File: src/rtl/dev_mgr_mon_pkg.sv
// Shared types and widths for the device manager status monitor.
// State encodings are visible to software through o_state.
package dev_mgr_mon_pkg;

  localparam int DM_STATUS_W = 32;
  localparam int CHG_CNT_W   = 16;
  localparam int PERST_CNT_W = 8;

  typedef enum logic [2:0] {
    ST_IDLE    = 3'd0,
    ST_START   = 3'd1,
    ST_READY   = 3'd2,
    ST_ERROR   = 3'd3,
    ST_TIMEOUT = 3'd4
  } state_t;

endpackage

File: src/rtl/dev_mgr_sync2.sv
// Two-flop synchronizer with a selectable reset level.
// Used to bring asynchronous GPIO inputs into the i_clk domain.
module dev_mgr_sync2 #(
  parameter logic RESET_VAL = 1'b0
) (
  input  logic clk,
  input  logic rst,
  input  logic d,
  output logic q
);

  logic meta;

  always_ff @(posedge clk or posedge rst) begin
    if (rst) begin
      meta <= RESET_VAL;
      q    <= RESET_VAL;
    end else begin
      meta <= d;
      q    <= meta;
    end
  end

endmodule

File: src/rtl/dev_mgr_status_monitor.sv
// Device manager start sequencing, status filtering and startup FSM.
// Holds sticky error/timeout flags, a status snapshot and diag counters.
module dev_mgr_status_monitor
  import dev_mgr_mon_pkg::*;
#(
  parameter int          LOCK_FILTER    = 16,
  parameter int          STABLE_CYCLES  = 32,
  parameter int          TIMEOUT_CYCLES = 50000000,
  parameter int          DONE_BIT       = 0,
  parameter logic [31:0] ERROR_MASK     = 32'hFFFF_0000
) (
  input  logic                   i_clk,
  input  logic                   i_reset,
  input  logic                   i_pll_lock,
  input  logic [DM_STATUS_W-1:0] i_dm_status,
  input  logic                   i_pcie_perstn,
  input  logic                   i_clear,
  output logic                   o_dm_start,
  output logic                   o_ready,
  output logic                   o_error,
  output logic                   o_timeout,
  output logic [2:0]             o_state,
  output logic [DM_STATUS_W-1:0] o_status_snapshot,
  output logic [CHG_CNT_W-1:0]   o_change_count,
  output logic [PERST_CNT_W-1:0] o_perst_count
);

  localparam int LF_W  = $clog2(LOCK_FILTER + 1);
  localparam int ST_W  = $clog2(STABLE_CYCLES);
  localparam int TMR_W = $clog2(TIMEOUT_CYCLES + 1);

  localparam logic [LF_W-1:0]  LF_LAST  = LF_W'(LOCK_FILTER - 1);
  localparam logic [ST_W-1:0]  ST_LAST  = ST_W'(STABLE_CYCLES - 1);
  localparam logic [TMR_W-1:0] TMR_LAST = TMR_W'(TIMEOUT_CYCLES - 1);

  state_t state;
  state_t state_n;

  logic [DM_STATUS_W-1:0] status_q;
  logic [DM_STATUS_W-1:0] accepted;
  logic [ST_W-1:0]        stable_cnt;
  logic [LF_W-1:0]        lock_cnt;
  logic [TMR_W-1:0]       timer;

  logic                   dm_start;
  logic                   err_flag;
  logic                   tmo_flag;
  logic [DM_STATUS_W-1:0] snapshot;
  logic [CHG_CNT_W-1:0]   chg_cnt;
  logic [PERST_CNT_W-1:0] perst_cnt;

  logic perst_sync;
  logic perst_prev;

  logic status_chg;
  logic acc_err;
  logic acc_done;
  logic perst_fall;
  logic enter_err;
  logic enter_tmo;
  logic err_base;
  logic tmo_base;
  logic capture;

  logic [CHG_CNT_W-1:0]   chg_base;
  logic [CHG_CNT_W-1:0]   chg_next;
  logic [PERST_CNT_W-1:0] perst_base;
  logic [PERST_CNT_W-1:0] perst_next;

  dev_mgr_sync2 #(
    .RESET_VAL (1'b1)
  ) u_perst_sync (
    .clk (i_clk),
    .rst (i_reset),
    .d   (i_pcie_perstn),
    .q   (perst_sync)
  );

  assign status_chg = (i_dm_status != status_q);
  assign acc_err    = |(accepted & ERROR_MASK);
  assign acc_done   = accepted[DONE_BIT];
  assign perst_fall = perst_prev & ~perst_sync;

  always_comb begin
    state_n = state;
    unique case (state)
      ST_IDLE: begin
        if (i_pll_lock && lock_cnt == LF_LAST)
          state_n = ST_START;
      end
      ST_START: begin
        if (!i_pll_lock)
          state_n = ST_IDLE;
        else if (acc_err)
          state_n = ST_ERROR;
        else if (acc_done)
          state_n = ST_READY;
        else if (timer == TMR_LAST)
          state_n = ST_TIMEOUT;
      end
      ST_READY: begin
        if (!i_pll_lock)
          state_n = ST_IDLE;
        else if (acc_err || !acc_done)
          state_n = ST_ERROR;
      end
      ST_ERROR, ST_TIMEOUT: begin
        if (!i_pll_lock || i_clear)
          state_n = ST_IDLE;
      end
      default: state_n = ST_IDLE;
    endcase
  end

  // A clear lands first; an event in the same cycle re-applies on top.
  always_comb begin
    enter_err = (state != ST_ERROR) &&
                (state_n == ST_ERROR);
    enter_tmo = (state != ST_TIMEOUT) &&
                (state_n == ST_TIMEOUT);
    err_base  = i_clear ? 1'b0 : err_flag;
    tmo_base  = i_clear ? 1'b0 : tmo_flag;
    capture   = (enter_err || enter_tmo) &&
                !(err_base || tmo_base);

    chg_base = i_clear ? '0 : chg_cnt;
    chg_next = chg_base;
    if (status_chg && chg_base != '1)
      chg_next = chg_base + CHG_CNT_W'(1);

    perst_base = i_clear ? '0 : perst_cnt;
    perst_next = perst_base;
    if (perst_fall && perst_base != '1)
      perst_next = perst_base + PERST_CNT_W'(1);
  end

  always_ff @(posedge i_clk or posedge i_reset) begin
    if (i_reset) begin
      status_q   <= '0;
      accepted   <= '0;
      stable_cnt <= '0;
    end else begin
      status_q <= i_dm_status;
      if (status_chg)
        stable_cnt <= '0;
      else if (stable_cnt != ST_LAST)
        stable_cnt <= stable_cnt + ST_W'(1);
      if (stable_cnt == ST_LAST)
        accepted <= status_q;
    end
  end

  always_ff @(posedge i_clk or posedge i_reset) begin
    if (i_reset) begin
      state    <= ST_IDLE;
      lock_cnt <= '0;
      timer    <= '0;
      dm_start <= 1'b0;
    end else begin
      state <= state_n;
      if (state == ST_IDLE && i_pll_lock &&
          lock_cnt != LF_LAST)
        lock_cnt <= lock_cnt + LF_W'(1);
      else
        lock_cnt <= '0;
      if (state == ST_START && state_n == ST_START)
        timer <= timer + TMR_W'(1);
      else
        timer <= '0;
      dm_start <= (state != ST_IDLE) &&
                  (state_n != ST_IDLE);
    end
  end

  always_ff @(posedge i_clk or posedge i_reset) begin
    if (i_reset) begin
      err_flag   <= 1'b0;
      tmo_flag   <= 1'b0;
      snapshot   <= '0;
      chg_cnt    <= '0;
      perst_cnt  <= '0;
      perst_prev <= 1'b1;
    end else begin
      err_flag   <= err_base | enter_err;
      tmo_flag   <= tmo_base | enter_tmo;
      chg_cnt    <= chg_next;
      perst_cnt  <= perst_next;
      perst_prev <= perst_sync;
      if (capture)
        snapshot <= accepted;
      else if (i_clear)
        snapshot <= '0;
    end
  end

  assign o_dm_start        = dm_start;
  assign o_ready           = (state == ST_READY);
  assign o_error           = err_flag;
  assign o_timeout         = tmo_flag;
  assign o_state           = state;
  assign o_status_snapshot = snapshot;
  assign o_change_count    = chg_cnt;
  assign o_perst_count     = perst_cnt;

endmodule
File: config.mk
export PLATFORM = asap7
export DESIGN_NAME = dev_mgr_status_monitor
export DESIGN_NICKNAME = d
export VERILOG_FILES = /design/src/rtl/dev_mgr_mon_pkg.sv /design/src/rtl/dev_mgr_sync2.sv /design/src/rtl/dev_mgr_status_monitor.sv
export SDC_FILE = /design/constraint.sdc
export NUM_CORES = 1
export LEC_CHECK = 0
export BUFFER_PORTS_ARGS = -buffer_cell BUFx4_ASAP7_75t_R
export CORE_UTILIZATION = 63
export CORNER = TC
export DETAILED_ROUTE_END_ITERATION = 10
export PLACE_DENSITY = 0.86
export SYNTH_ARGS = -nofsm -noshare
export SYNTH_HDL_FRONTEND = slang
export SYNTH_SLANG_ARGS = --single-unit
File: constraint.sdc
# times in ps, capacitances in fF
create_clock -name i_clk -period 1370 [get_ports i_clk]
set_input_delay 411 -clock i_clk [delete_from_list [all_inputs] [get_ports i_clk]]
set_output_delay 411 -clock i_clk [all_outputs]
set_load 1 [all_outputs]
; ---- Word level (Yosys, flattened, before mapping)
; Index checks and enable logic that the tools add are counted.
[word_totals]
reg_bits = 165
inputBits = 37
output_inout_bits = 63
wordCells = 86
[classes]
n_addsub = 5
n_eq_ne = 17
mux = 21
bitwise_logic = 4
n_reduce_logical = 24
[op_table]
columns = operator, n
row1 = $mux 32, 2
row2 = $mux 16, 2
row3 = $ne 32x32->1, 1
row4 = $add 26x1->26 const B, 1
row5 = $eq 26x26->1 const B, 1
row6 = $mux 26, 1
row7 = $mux 3, 8
row8 = $add 16x1->16 const B, 1
row9 = $mux 8, 2
row10 = $ne 16x16->1 const B, 1
row11 = $reduce_or 16->1, 1
row12 = $mux 5, 3
row13 = $pmux 3 s4, 1
row14 = $add 5x1->5 const B, 2
row15 = $logic_and 1x1->1, 10
row16 = $eq 3x2->1 const B, 3
row17 = $add 8x1->8 const B, 1
row18 = $ne 8x8->1 const B, 1
row19 = $eq 3x1->1 const B, 2
row20 = $eq 3x3->1 const B, 2
row21 = $reduce_bool 3->1, 2
row22 = $eq 5x4->1 const B, 1
row23 = $eq 5x5->1 const B, 1
row24 = $ne 5x4->1 const B, 1
row25 = 12 further kinds, 20

; ---- Longest topological paths before layout
; Gate-level depths: netlist (run 1).
[logic_depth]
ltp_word = 11
depth_mapped = 9
mapped_depth_nobuf = 7

; ---- Cells and area by module
; From an unflattened synthesis (run 1), not the netlist that was laid out.
[hier_totals]
hier_cells = 710
area_unflattened_um2 = 119.643
[modules_own_cells]
columns = mod, n_inst, cells_each, area_each_um2
row1 = dev_mgr_status_monitor, 1, 704, 118.623
row2 = dev_mgr_sync2, 1, 6, 1.021

; ---- Least setup slack after synthesis (run 1)
; Ideal clock, no wire load.
[synth_timing]
path_kind = input to register
from = in i_clear
to = reg chg_cnt[14] (netlist: o_change_count[14])
setup_ps = 20.0
t_arrival_ps = 673.8
required_time_ps = 1350.0
setup_slack_ps = 676.2
path_stages = 8
cell_sequence = OR2x2 OR5x1 OR3x1 NOR2x1 OR2x2 BUFx2 OR3x1 OA211x2
[synth_via]
elab_chain_cells = 4
[synth_lines]
columns = element, line_no
row1 = from (decl), dev_mgr_status_monitor.sv:17  ; input logic i_clear,
row2 = $mux 16 *, dev_mgr_status_monitor.sv:126  ; chg_base = i_clear ? '0 : chg_cnt;
row3 = branches (longest 2 deep; another with $add 16x1->16), -
row4 = $mux 16 *, dev_mgr_status_monitor.sv:128  ; if (status_chg && chg_base != '1)
row5 = via chg_next[14], dev_mgr_status_monitor.sv:66  ; logic [CHG_CNT_W-1:0] chg_next;
row6 = to (signal assigned), dev_mgr_status_monitor.sv:186  ; chg_cnt <= chg_next;
row7 = to (decl), dev_mgr_status_monitor.sv:49  ; logic [CHG_CNT_W-1:0] chg_cnt;
; Mark *: on every way through the listed nets, which the timed path passes.
; A chain may end at the register's enable or synchronous reset.

; ---- Worst setup path in the final report (run 1)
[layout_timing]
from = in i_clear
to = reg timer[23]
[layout_via]
elab_chain_cells = 6
[layout_lines]
columns = element, line_no
row1 = $logic_or 1x1->1, dev_mgr_status_monitor.sv:108  ; if (!i_pll_lock || i_clear)
row2 = $mux 3, dev_mgr_status_monitor.sv:108
row3 = $pmux 3 s4, dev_mgr_status_monitor.sv:86  ; unique case (state)
row4 = via state_n[0], dev_mgr_status_monitor.sv:37  ; state_t state_n;
row5 = $eq 3x1->1, dev_mgr_status_monitor.sv:166  ; if (state == ST_START && state_n == ST_START)
row6 = $logic_and 1x1->1, dev_mgr_status_monitor.sv:166
row7 = $mux 26, dev_mgr_status_monitor.sv:166
row8 = to (signal assigned), dev_mgr_status_monitor.sv:167  ; timer <= timer + TMR_W'(1);
row9 = to (decl), dev_mgr_status_monitor.sv:43  ; logic [TMR_W-1:0] timer;
; The timed path passes the listed nets, and every way through them passes these cells.

==> flow_summary_export.csv, run 1 <==
group,metric,value,unit
pwr,comb_power_share,0.080,
worst_hold_path,hp-class,"reg2reg",
floorplanning,dieArea,230.4,um^2
cts,postCtsHoldBufs,0,
synthesis,yosys_warnings,1,
global_routing,track_usage,0.1103,
cts,clk_pin_slew,17,ps
route,via_per_inst,6.988,
cts,clock_latency,85,ps
synthesis,syn-cell-area,109.4,um^2
synthesis,yosysSeqAreaShare,0.5715,
pwr,switching_power,0.06381,mW
final_layout,fill_cells,724,
pwr,p_leak,100.9,nW
synthesis,synth_cells,652,
timing,fmaxAchievable,1367,MHz
route,first_pass_iters,4,
pwr,p_per_area,1726,nW/um^2
timing,maxSlewViolCount,0,
synthesis,synthTopCellsByCount,"165 x DFFASRHQNx1, 75 x INVx1, 60 x OR3x1, 49 x OAI21x1, 48 x AND2x2",
cts,h-tree-depth,4,
synthesis,synth_top_area_cell,"DFFASRHQNx1",
cts,cts_resized,0,
timing,setup_viol,0,
route,vias,7121,
worst_setup_path,ff2ff_setup_slack,940,ps
timing,rsz0062_at_grt,"no",
placement,port_buffers,99,
final_layout,fin_nets,950,
pwr,p_int,0.1654,mW
synthesis,synth_area_leaders,"DFFASRHQNx1 57%, XOR2x2 5.3%, OAI21x1 5.2%",
final_layout,area_delta_synth_final,21.41,%
timing,skew,6.619,ps
global_routing,grt_pass1_wl,3.296,mm
status,outcome,"finished clean",
timing,relSlewSlack,0.08590,
pwr,ir_worst_vdd,0.9073,mV
placement,place_hpwl,1.458,mm
synthesis,synth_most_common_cell,"DFFASRHQNx1",
final_layout,seq_area,62.55,um^2
route,drtAntennaViolNets,0,
worst_setup_path,path_class,"in2reg",
synthesis,ys_types,31,
final_layout,drive_gt1_frac,0.2795,
timing,period_minus_slack,731.6,ps
route,wire_per_inst,1.969,um
final_layout,fin_util,0.7813,
global_routing,grt_pass1_vias,6690,
synthesis,avgSynthCellArea,0.1678,um^2
worst_setup_path,path_max_fanout,48,
floorplanning,initial_utilization,0.6435,
route,routed_wl,2.006,mm
synthesis,synth_top_area_frac,0.5715,
synthesis,ys.flop_type,"DFFASRHQNx1",
cts,cts_max_path_buffers,2,
timing,worst_slew_pin_slew,292.5,ps
floorplanning,placementRows,48,
pwr,pwr-share-clk,0.528,
placement,gp_congestion,0.6116,
route,drtIter0Drc,242,
cts,numCtsBuffers,17,
final_layout,diodes,0,
worst_setup_path,worstPathRequired,1429,ps
synthesis,synth_seq_cells,165,
global_routing,grt_max_degree,113,
cts,cts_tree,"built",
cts,root_buffer,"BUFx4",
worst_setup_path,start_kind,"input port",
timing,post-route-period-util,0.5340,
route,drc_errors,0,
cts,cts_sinks,165,
cts,postCtsSetupBuffers,0,
floorplanning,die_h,15.18,um
job,maxCapViolations,0,
timing,hold_viol,0,
pwr,sw_frac_of_total,0.2783,
pwr,sequentialPowerShare,0.391,
floorplanning,core_area,170.1,um^2
timing,finalSetupTns,0,ps
worst_setup_path,cp_data_arrival_time,791,ps
floorplanning,die_w,15.18,um
synthesis,synthArstFlopShare,1.000,
worst_setup_path,end_kind,"register",
global_routing,grt-ovfl-total,0,
floorplanning,ioPinCount,100,
final_layout,multi_input_area,41.60,um^2
state kept, by name, summed over array words and instances (netlist names):
name               cells
accepted              32
o_status_snapshot     32
status_q              32
timer                 26
o_change_count        16
o_perst_count          8
lock_cnt               5
stable_cnt             5
o_state                3
o_dm_start             1
o_error                1
o_timeout              1
perst_prev             1
u_perst_sync.meta      1
u_perst_sync.q         1
logic make-up (layout without fill, tap and decap cells):
| family | after synthesis | in the layout | synth area share |
|---|---|---|---|
| other | 1 | 165 | 0.0003997 |
| xor gates and xnor gates | 49 | 49 | 0.07181 |
| AOI/OAI and AO/OA | 109 | 109 | 0.1159 |
| buffers and inverters | 99 | 206 | 0.04796 |
| and+or+nand+nor | 229 | 229 | 0.1924 |
| DFF | 165 | 165 | 0.5715 |
placed cells by master, fill, tap and decap left out, drive strengths merged:
cell type  netlist  final
NOR2            10     10
TIEHI            1    165
XNOR2           13     13
AO22             1      1
AOI22            1      1
BUF             24    125
OR4             16     16
DFFASRHQN      165    165
OA211            7      7
AND3            31     31
OR2             10     10
XOR2            36     36
OA33             1      1
AO21             6      6
INV             75     81
OR5              8      8
AND5             5      5
AND2            48     48
OAI22            1      1
OAI21           49     49
OR3             61     61
AOI21           35     35
NAND2           26     26
AO211            1      1
AO32             1      1
OA21             6      6
AND4            14     14
metal layers:
| layer | part of all wire | wire, um | track usage | vias to the layer above |
|---|---|---|---|---|
| M1 | - | - | - | 2537 |
| M2 | 0.31 | 630 | 0.2458 | 3933 |
| M3 | 0.54 | 1075 | 0.2332 | 583 |
| M4 | 0.12 | 249 | 0.03398 | 68 |
| M5 | 0.025 | 51 | 0.02765 | 0 |
| M6 | 0 | 0 | 0 | 0 |
| M7 | 0 | 0 | 0 | - |
power by group through the flow:
stage | combinational [mW] | sequential (mW) | clock, mW
final | 0.0184 | 0.0898 | 0.121
after global routing | 0.0195 | 0.0898 | 0.126
after CTS | 0.0182 | 0.0898 | 0.122
after detailed placement | 0.0181 | 0.0918 | 0
after global placement | 0.0179 | 0.0917 | 0
after floorplan | 0.0128 | 0.0917 | 0
worst paths after layout:
check / end / start / depth (start not counted)
max: timer[23] / i_clear / 7
min: u_perst_sync.q / u_perst_sync.meta / 1
max reg2reg: o_status_snapshot[5] / timer[0] / 7
min reg2reg: u_perst_sync.q / u_perst_sync.meta / 1
max in group asynchronous: u_perst_sync.meta / i_reset / 3
min in group asynchronous: o_status_snapshot[21] / i_reset / 2
stage by stage:
| stage | instance area (um^2) | power [mW] | hold slack [ps] | worst slack [ps] | cells |
|---|---|---|---|---|---|
| after global placement | 127.9 | 0.1096 | 47.03 | 569.0 | 990 |
| after CTS | 132.9 | 0.2295 | 42.68 | 642.5 | 1019 |
| after floorplan | 116.6 | 0.1044 | 46.63 | 328.3 | 816 |
| after detailed placement | 127.9 | 0.1100 | 47.20 | 564.0 | 990 |
| final | 132.9 | 0.2293 | 42.29 | 638.4 | 1019 |
| after global routing | 132.9 | 0.2350 | 43.85 | 630.1 | 1019 |
layout make-up:
cell class | instances | share of cell area
repair buffers | 102 | 0.07802
well taps | 96 | 0.02107
tie cells | 165 | 0.05432
multi-input cells | 387 | 0.3131
inverters | 75 | 0.02502
clock inverters | 6 | 0.003621
clock buffers | 23 | 0.03413
flip-flops and latches | 165 | 0.4708
worst max-delay path, cell delays in order:
cell,delay [ps]
BUFx4,52
INVx1,81
AND4x1,50
AO32x1,31
AO211x2,33
AND5x2,77
AND3x2,45
Note: power is estimated with default switching activity, not from simulation.
==> run 2, diff against run 1 <==
- CORE_UTILIZATION: 63 -> 59
- PLACE_DENSITY: 0.86 -> 0.81
- clock period: 1370 -> 760 ps (I/O delays scaled with it)
==> run 2 against run 1 <==
Compared with the run above:
- sequential share of layout area down 0.093 points
- non-clock buffer count increased by 2
- clock skew down 0.98 ps
- via count fell by 1.9%
- global-route usage fell by 0.87 points
- final cell count increased by 0.79%
- critical path type unchanged
- critical endpoint is now o_status_snapshot[15]
- highest routed layer unchanged
==> flow_summary_export.csv, run 2 (synthesized netlist as in run 1, its figures left out) <==
group,metric,value,unit
timing,setup_viol,0,
worst_setup_path,crit_family,"buffers and inverters",
timing,rsz0062_at_grt,"no",
route,routed_wl,1.958,mm
placement,dp.cells,996,
final_layout,drive_gt1_frac,0.2826,
route,via_per_inst,6.800,
timing,hold_viol,0,
route,drc_errors,0,
final_layout,finalInstanceArea,133.1,um^2
route,first_pass_iters,4,
timing,finalSetupTns,0,ps
route,wire_per_inst,1.907,um
pwr,ir_worst_vdd,1.869,mV
job,maxCapViolations,0,
floorplanning,die_h,15.62,um
floorplanning,placementRows,50,
worst_setup_path,path_cells,"BUFx4, INVx1, BUFx3, AND4x1, AO32x1, AO211x2, AOI22x1, BUFx3, OAI21x1",
timing,skew,5.639,ps
cts,h-tree-depth,4,
worst_setup_path,end_kind,"register",
placement,place_hpwl,1.455,mm
floorplanning,ioPinCount,100,
timing,relSlewSlack,0.2548,
timing,period_minus_slack,539.3,ps
final_layout,diodes,0,
worst_setup_path,critPathSlowestCell,"BUFx3",
cts,numCtsBuffers,17,
placement,place_area,128.2,um^2
cts,clock_latency,84,ps
cts,postCtsHoldBufs,0,
timing,fmaxAchievable,1854,MHz
cts,cts_max_path_buffers,2,
floorplanning,core_area,183.0,um^2
cts,cts_resized,0,
timing,maxSlewViolCount,0,
global_routing,grt_pass1_wl,3.279,mm
route,m2_length,673,um
worst_setup_path,start_kind,"input port",
cts,cts_tree,"built",
global_routing,track_usage,0.1017,
cts,cts_sinks,165,
final_layout,area_delta_synth_final,21.65,%
worst_hold_path,hp-class,"reg2reg",
worst_setup_path,crit_top_cell,"BUFx3",
worst_setup_path,path_max_fanout,48,
final_layout,layout_common_cells,"165 x DFFASRHQNx1, 165 x TIEHIx1, 100 x BUFx4, 74 x INVx1, 60 x OR3x1",
cts,clk_pin_slew,16,ps
placement,port_buffers,99,
status,outcome,"finished clean",
floorplanning,dieArea,244.0,um^2
route,vias,6984,
global_routing,grt_max_degree,66,
worst_setup_path,path_class,"in2reg",
global_routing,grt-ovfl-total,0,
final_layout,fin_nets,952,
cts,root_buffer,"BUFx4",
worst_setup_path,critical_path_buf_inv_count,4,
route,drtIter0Drc,213,
final_layout,finalNonFillerCells,1027,
pwr,p_per_area,3060,nW/um^2
final_layout,fin_util,0.7276,
route,m4_length,204,um
global_routing,grt_pass1_vias,6675,
cts,postCtsSetupBuffers,0,
worst_setup_path,max_stage_delay,63,ps
route,highest_layer,"M5",
pwr,p_leak,101.0,nW
floorplanning,die_w,15.62,um
route,wl_m3,1.037,mm
placement,gp_congestion,0.5851,
timing,whs,42.44,ps
route,drtAntennaViolNets,0,
final_layout,fill_cells,898,
timing,worst_slew_pin_slew,238.5,ps
timing,setup_ws,220.7,ps
timing,post-route-period-util,0.7095,
worst_setup_path,cp_data_arrival_time,595,ps
placement,place_ws,140.4,ps
worst_setup_path,worstPathRequired,816,ps
pwr,total_power,0.4073,mW
floorplanning,initial_utilization,0.5981,
-- run 2: worst paths after layout --
check	depth (start not counted)	from	end	slack, ps
min reg2reg	1	u_perst_sync.meta	u_perst_sync.q	42
max	9	i_clear	o_status_snapshot[15]	221
min	1	u_perst_sync.meta	u_perst_sync.q	42
max in group asynchronous	3	i_reset	o_status_snapshot[31]	427
min in group asynchronous	2	i_reset	o_status_snapshot[21]	176
max reg2reg	7	timer[0]	o_status_snapshot[15]	311
-- run 2: cell type report --
| type | instances | area [um^2] | area share |
|---|---|---|---|
| Clock buffer | 25 | 4.418 | 0.03318 |
| Clock inverter | 6 | 0.5103 | 0.003833 |
| Inverter | 75 | 3.324 | 0.02497 |
| Multi-Input combinational cell | 387 | 41.60 | 0.3125 |
| Sequential cell | 165 | 62.55 | 0.4698 |
| Tap cell | 100 | 2.916 | 0.02190 |
| Tie cell | 165 | 7.217 | 0.05421 |
| Timing Repair Buffer | 104 | 10.60 | 0.07962 |
-- run 2: worst register-to-register path, stage by stage, from the launching register on --
cell	delay (ps)
DFFASRHQNx1	76
OR5x1	66
OR3x2	51
OR4x1	46
AO211x2	35
AOI22x1	73
BUFx3	69
OAI21x1	25
-- run 2: layer usage --
layer	up-vias	GRT usage
M1	2543	-
M2	3886	0.2366
M3	503	0.2122
M4	52	0.02914
M5	0	0.02143
M6	0	0
M7	-	0
-- run 2: power by group --
group | internal (mW) | switching, mW | total [mW]
clock network | 0.120 | 0.0920 | 0.212
registers | 0.158 | 0.00375 | 0.162
logic | 0.0146 | 0.0187 | 0.0334
==> run 3, diff against run 2 <==
- clock period: 760 -> 530 ps (I/O delays scaled with it)
==> run 3 against run 2 <==
Compared with the run above:
- clock power grew 50%
- combinational power grew 45%
- critical endpoint is now o_status_snapshot[30]
- routed wire length grew 0.15%
- critical path depth shrank 2
- sequential power grew 43%
- global-route usage is essentially flat
==> flow_summary_export.csv, run 3 (synthesized netlist as in run 1, its figures left out) <==
group,metric,value,unit
cts,cts_sinks,165,
placement,place_hpwl,1.435,mm
floorplanning,initial_utilization,0.5981,
global_routing,track_usage,0.1012,
floorplanning,ioPinCount,100,
worst_setup_path,r2r-end,"o_status_snapshot[30]",
final_layout,area_delta_synth_final,22.26,%
cts,postCtsSetupBuffers,0,
worst_setup_path,worstReg2RegStart,"timer[0]",
timing,worst_slew_pin_slew,189.0,ps
final_layout,finalInstanceArea,133.8,um^2
worst_setup_path,endpoint,"o_status_snapshot[30]",
route,via_per_inst,6.851,
cts,clock_latency,88,ps
worst_setup_path,end_kind,"register",
pwr,p_per_area,4461,nW/um^2
final_layout,fill_cells,866,
global_routing,grt_pass1_wl,3.259,mm
timing,rsz0062_at_grt,"no",
pwr,p_int,0.4152,mW
floorplanning,die_w,15.62,um
floorplanning,die_h,15.62,um
route,routed_wl,1.961,mm
placement,place_area,128.5,um^2
route,drtAntennaViolNets,0,
route,first_pass_iters,4,
timing,setup_viol,0,
worst_hold_path,holdPathStages,1,
pwr,pwr-share-clk,0.531,
timing,finalSetupTns,0,ps
cts,cts_resized,0,
global_routing,grt_pass1_vias,6598,
floorplanning,dieArea,244.0,um^2
timing,post-route-period-util,0.8025,
final_layout,drive_gt1_frac,0.2857,
placement,port_buffers,99,
timing,relSlewSlack,0.4094,
placement,gp_congestion,0.5907,
route,wire_per_inst,1.902,um
worst_setup_path,worstPathRequired,591,ps
cts,h-tree-depth,4,
worst_setup_path,start_kind,"register",
job,maxCapViolations,0,
worst_hold_path,hp-class,"reg2reg",
worst_setup_path,path_max_fanout,32,
pwr,sequentialPowerShare,0.388,
final_layout,layout_common_cells,"165 x DFFASRHQNx1, 165 x TIEHIx1, 100 x BUFx4, 74 x INVx1, 60 x OR3x1",
cts,cts_max_path_buffers,2,
timing,maxSlewViolCount,0,
global_routing,grt_max_degree,74,
route,vias,7063,
final_layout,fin_nets,955,
timing,period_minus_slack,425.3,ps
floorplanning,placementRows,50,
timing,hold_viol,0,
floorplanning,core_area,183.0,um^2
worst_setup_path,cp_data_arrival_time,486,ps
cts,clk_pin_slew,17,ps
pwr,p_leak,101.7,nW
pwr,switching_power,0.1816,mW
worst_setup_path,rr_worst_depth,7,
cts,numCtsBuffers,17,
route,drc_errors,0,
pwr,sw_frac_of_total,0.3043,
worst_setup_path,ff2ff_setup_slack,105,ps
route,drtIter0Drc,246,
worst_setup_path,path_cells,"OR5x1, OR3x2, OR4x1, AO211x2, AO22x2, OR3x1, OAI21x1",
cts,root_buffer,"BUFx4",
cts,postCtsHoldBufs,0,
status,outcome,"finished clean",
pwr,comb_power_share,0.081,
timing,skew,8.637,ps
final_layout,diodes,0,
timing,fmaxAchievable,2351,MHz
worst_setup_path,path_class,"reg2reg",
worst_setup_path,startpoint,"timer[0]",
pwr,ir_worst_vdd,1.949,mV
worst_setup_path,max_stage_delay,77,ps
cts,cts_tree,"built",
worst_setup_path,critPathSlowestCell,"DFFASRHQNx1",
global_routing,grt-ovfl-total,0,
## run 3: cell count changes in the layout (fill, tap and decap cells not counted)
cell / before / now
INVx4: 3 / 4
INVx6: 1 / 3
INVx5: 0 / 3
CKINVDCx5p33: 0 / 1
BUFx8: 2 / 1
BUFx2: 4 / 1
BUFx3: 4 / 7
INVx3: 3 / 1
## run 3: area by class of cell
class                      instances  area (um^2)  share of cell area
inverter                          75        3.324             0.02484
sequential                       165        62.55              0.4675
clock buffer                      21        4.024             0.03008
timing repair buffer             107        10.86             0.08118
tie                              165        7.217             0.05394
multi-input combinational        387        41.60              0.3109
tap                              100        2.916             0.02179
clock inverter                    11        1.312            0.009807
## run 3: worst min path at each step
| stage | endpoint | slack (ps) | start |
|---|---|---|---|
| 4_1_cts | perst_prev | 45 | u_perst_sync.q |
| 5_1_grt | perst_prev | 45 | u_perst_sync.q |
| 2_1_floorplan | u_perst_sync.q | 47 | u_perst_sync.meta |
| 6_report | perst_prev | 45 | u_perst_sync.q |
| 3_3_place_gp | u_perst_sync.q | 48 | u_perst_sync.meta |
| 3_5_place_dp | u_perst_sync.q | 48 | u_perst_sync.meta |
## run 3: worst max-delay path, delay by kind of cell (launching register included)
kind | cells | cell delay, ps
flops | 1 | 77
simple gates | 4 | 204
compound gates | 3 | 112
## run 3: metal layers
layer | vias up | routed length [um] | share of wire | track usage
M7 | - | 0 | 0 | 0
M6 | 0 | 0 | 0 | 0
M5 | 2 | 41 | 0.021 | 0.02243
M4 | 64 | 206 | 0.11 | 0.03333
M3 | 501 | 1016 | 0.52 | 0.2049
M2 | 3946 | 696 | 0.35 | 0.2382
M1 | 2550 | - | - | -
## run 3: power by group through the flow
stage                     Sequential [mW]  Clock (mW)  Combinational [mW]
after floorplan                     0.237           0              0.0329
after global placement              0.237           0              0.0474
after detailed placement            0.237           0              0.0478
after CTS                           0.232       0.320              0.0478
after global routing                0.232       0.331              0.0510
final                               0.232       0.317              0.0483
## run 3: through the flow
step / hold WS (ps) / util / instances / power, mW / worst slack (ps)
2_1_floorplan: 46.63 / - / 816 / 0.2696 / 54.51
3_3_place_gp: 48.35 / 0.7021 / 999 / 0.2846 / 44.49
3_5_place_dp: 47.68 / 0.7021 / 999 / 0.2853 / 41.22
4_1_cts: 45.39 / 0.7312 / 1031 / 0.5995 / 107.0
5_1_grt: 45.36 / 0.7312 / 1031 / 0.6137 / 93.45
6_report: 44.80 / 0.7312 / 1031 / 0.5969 / 104.7
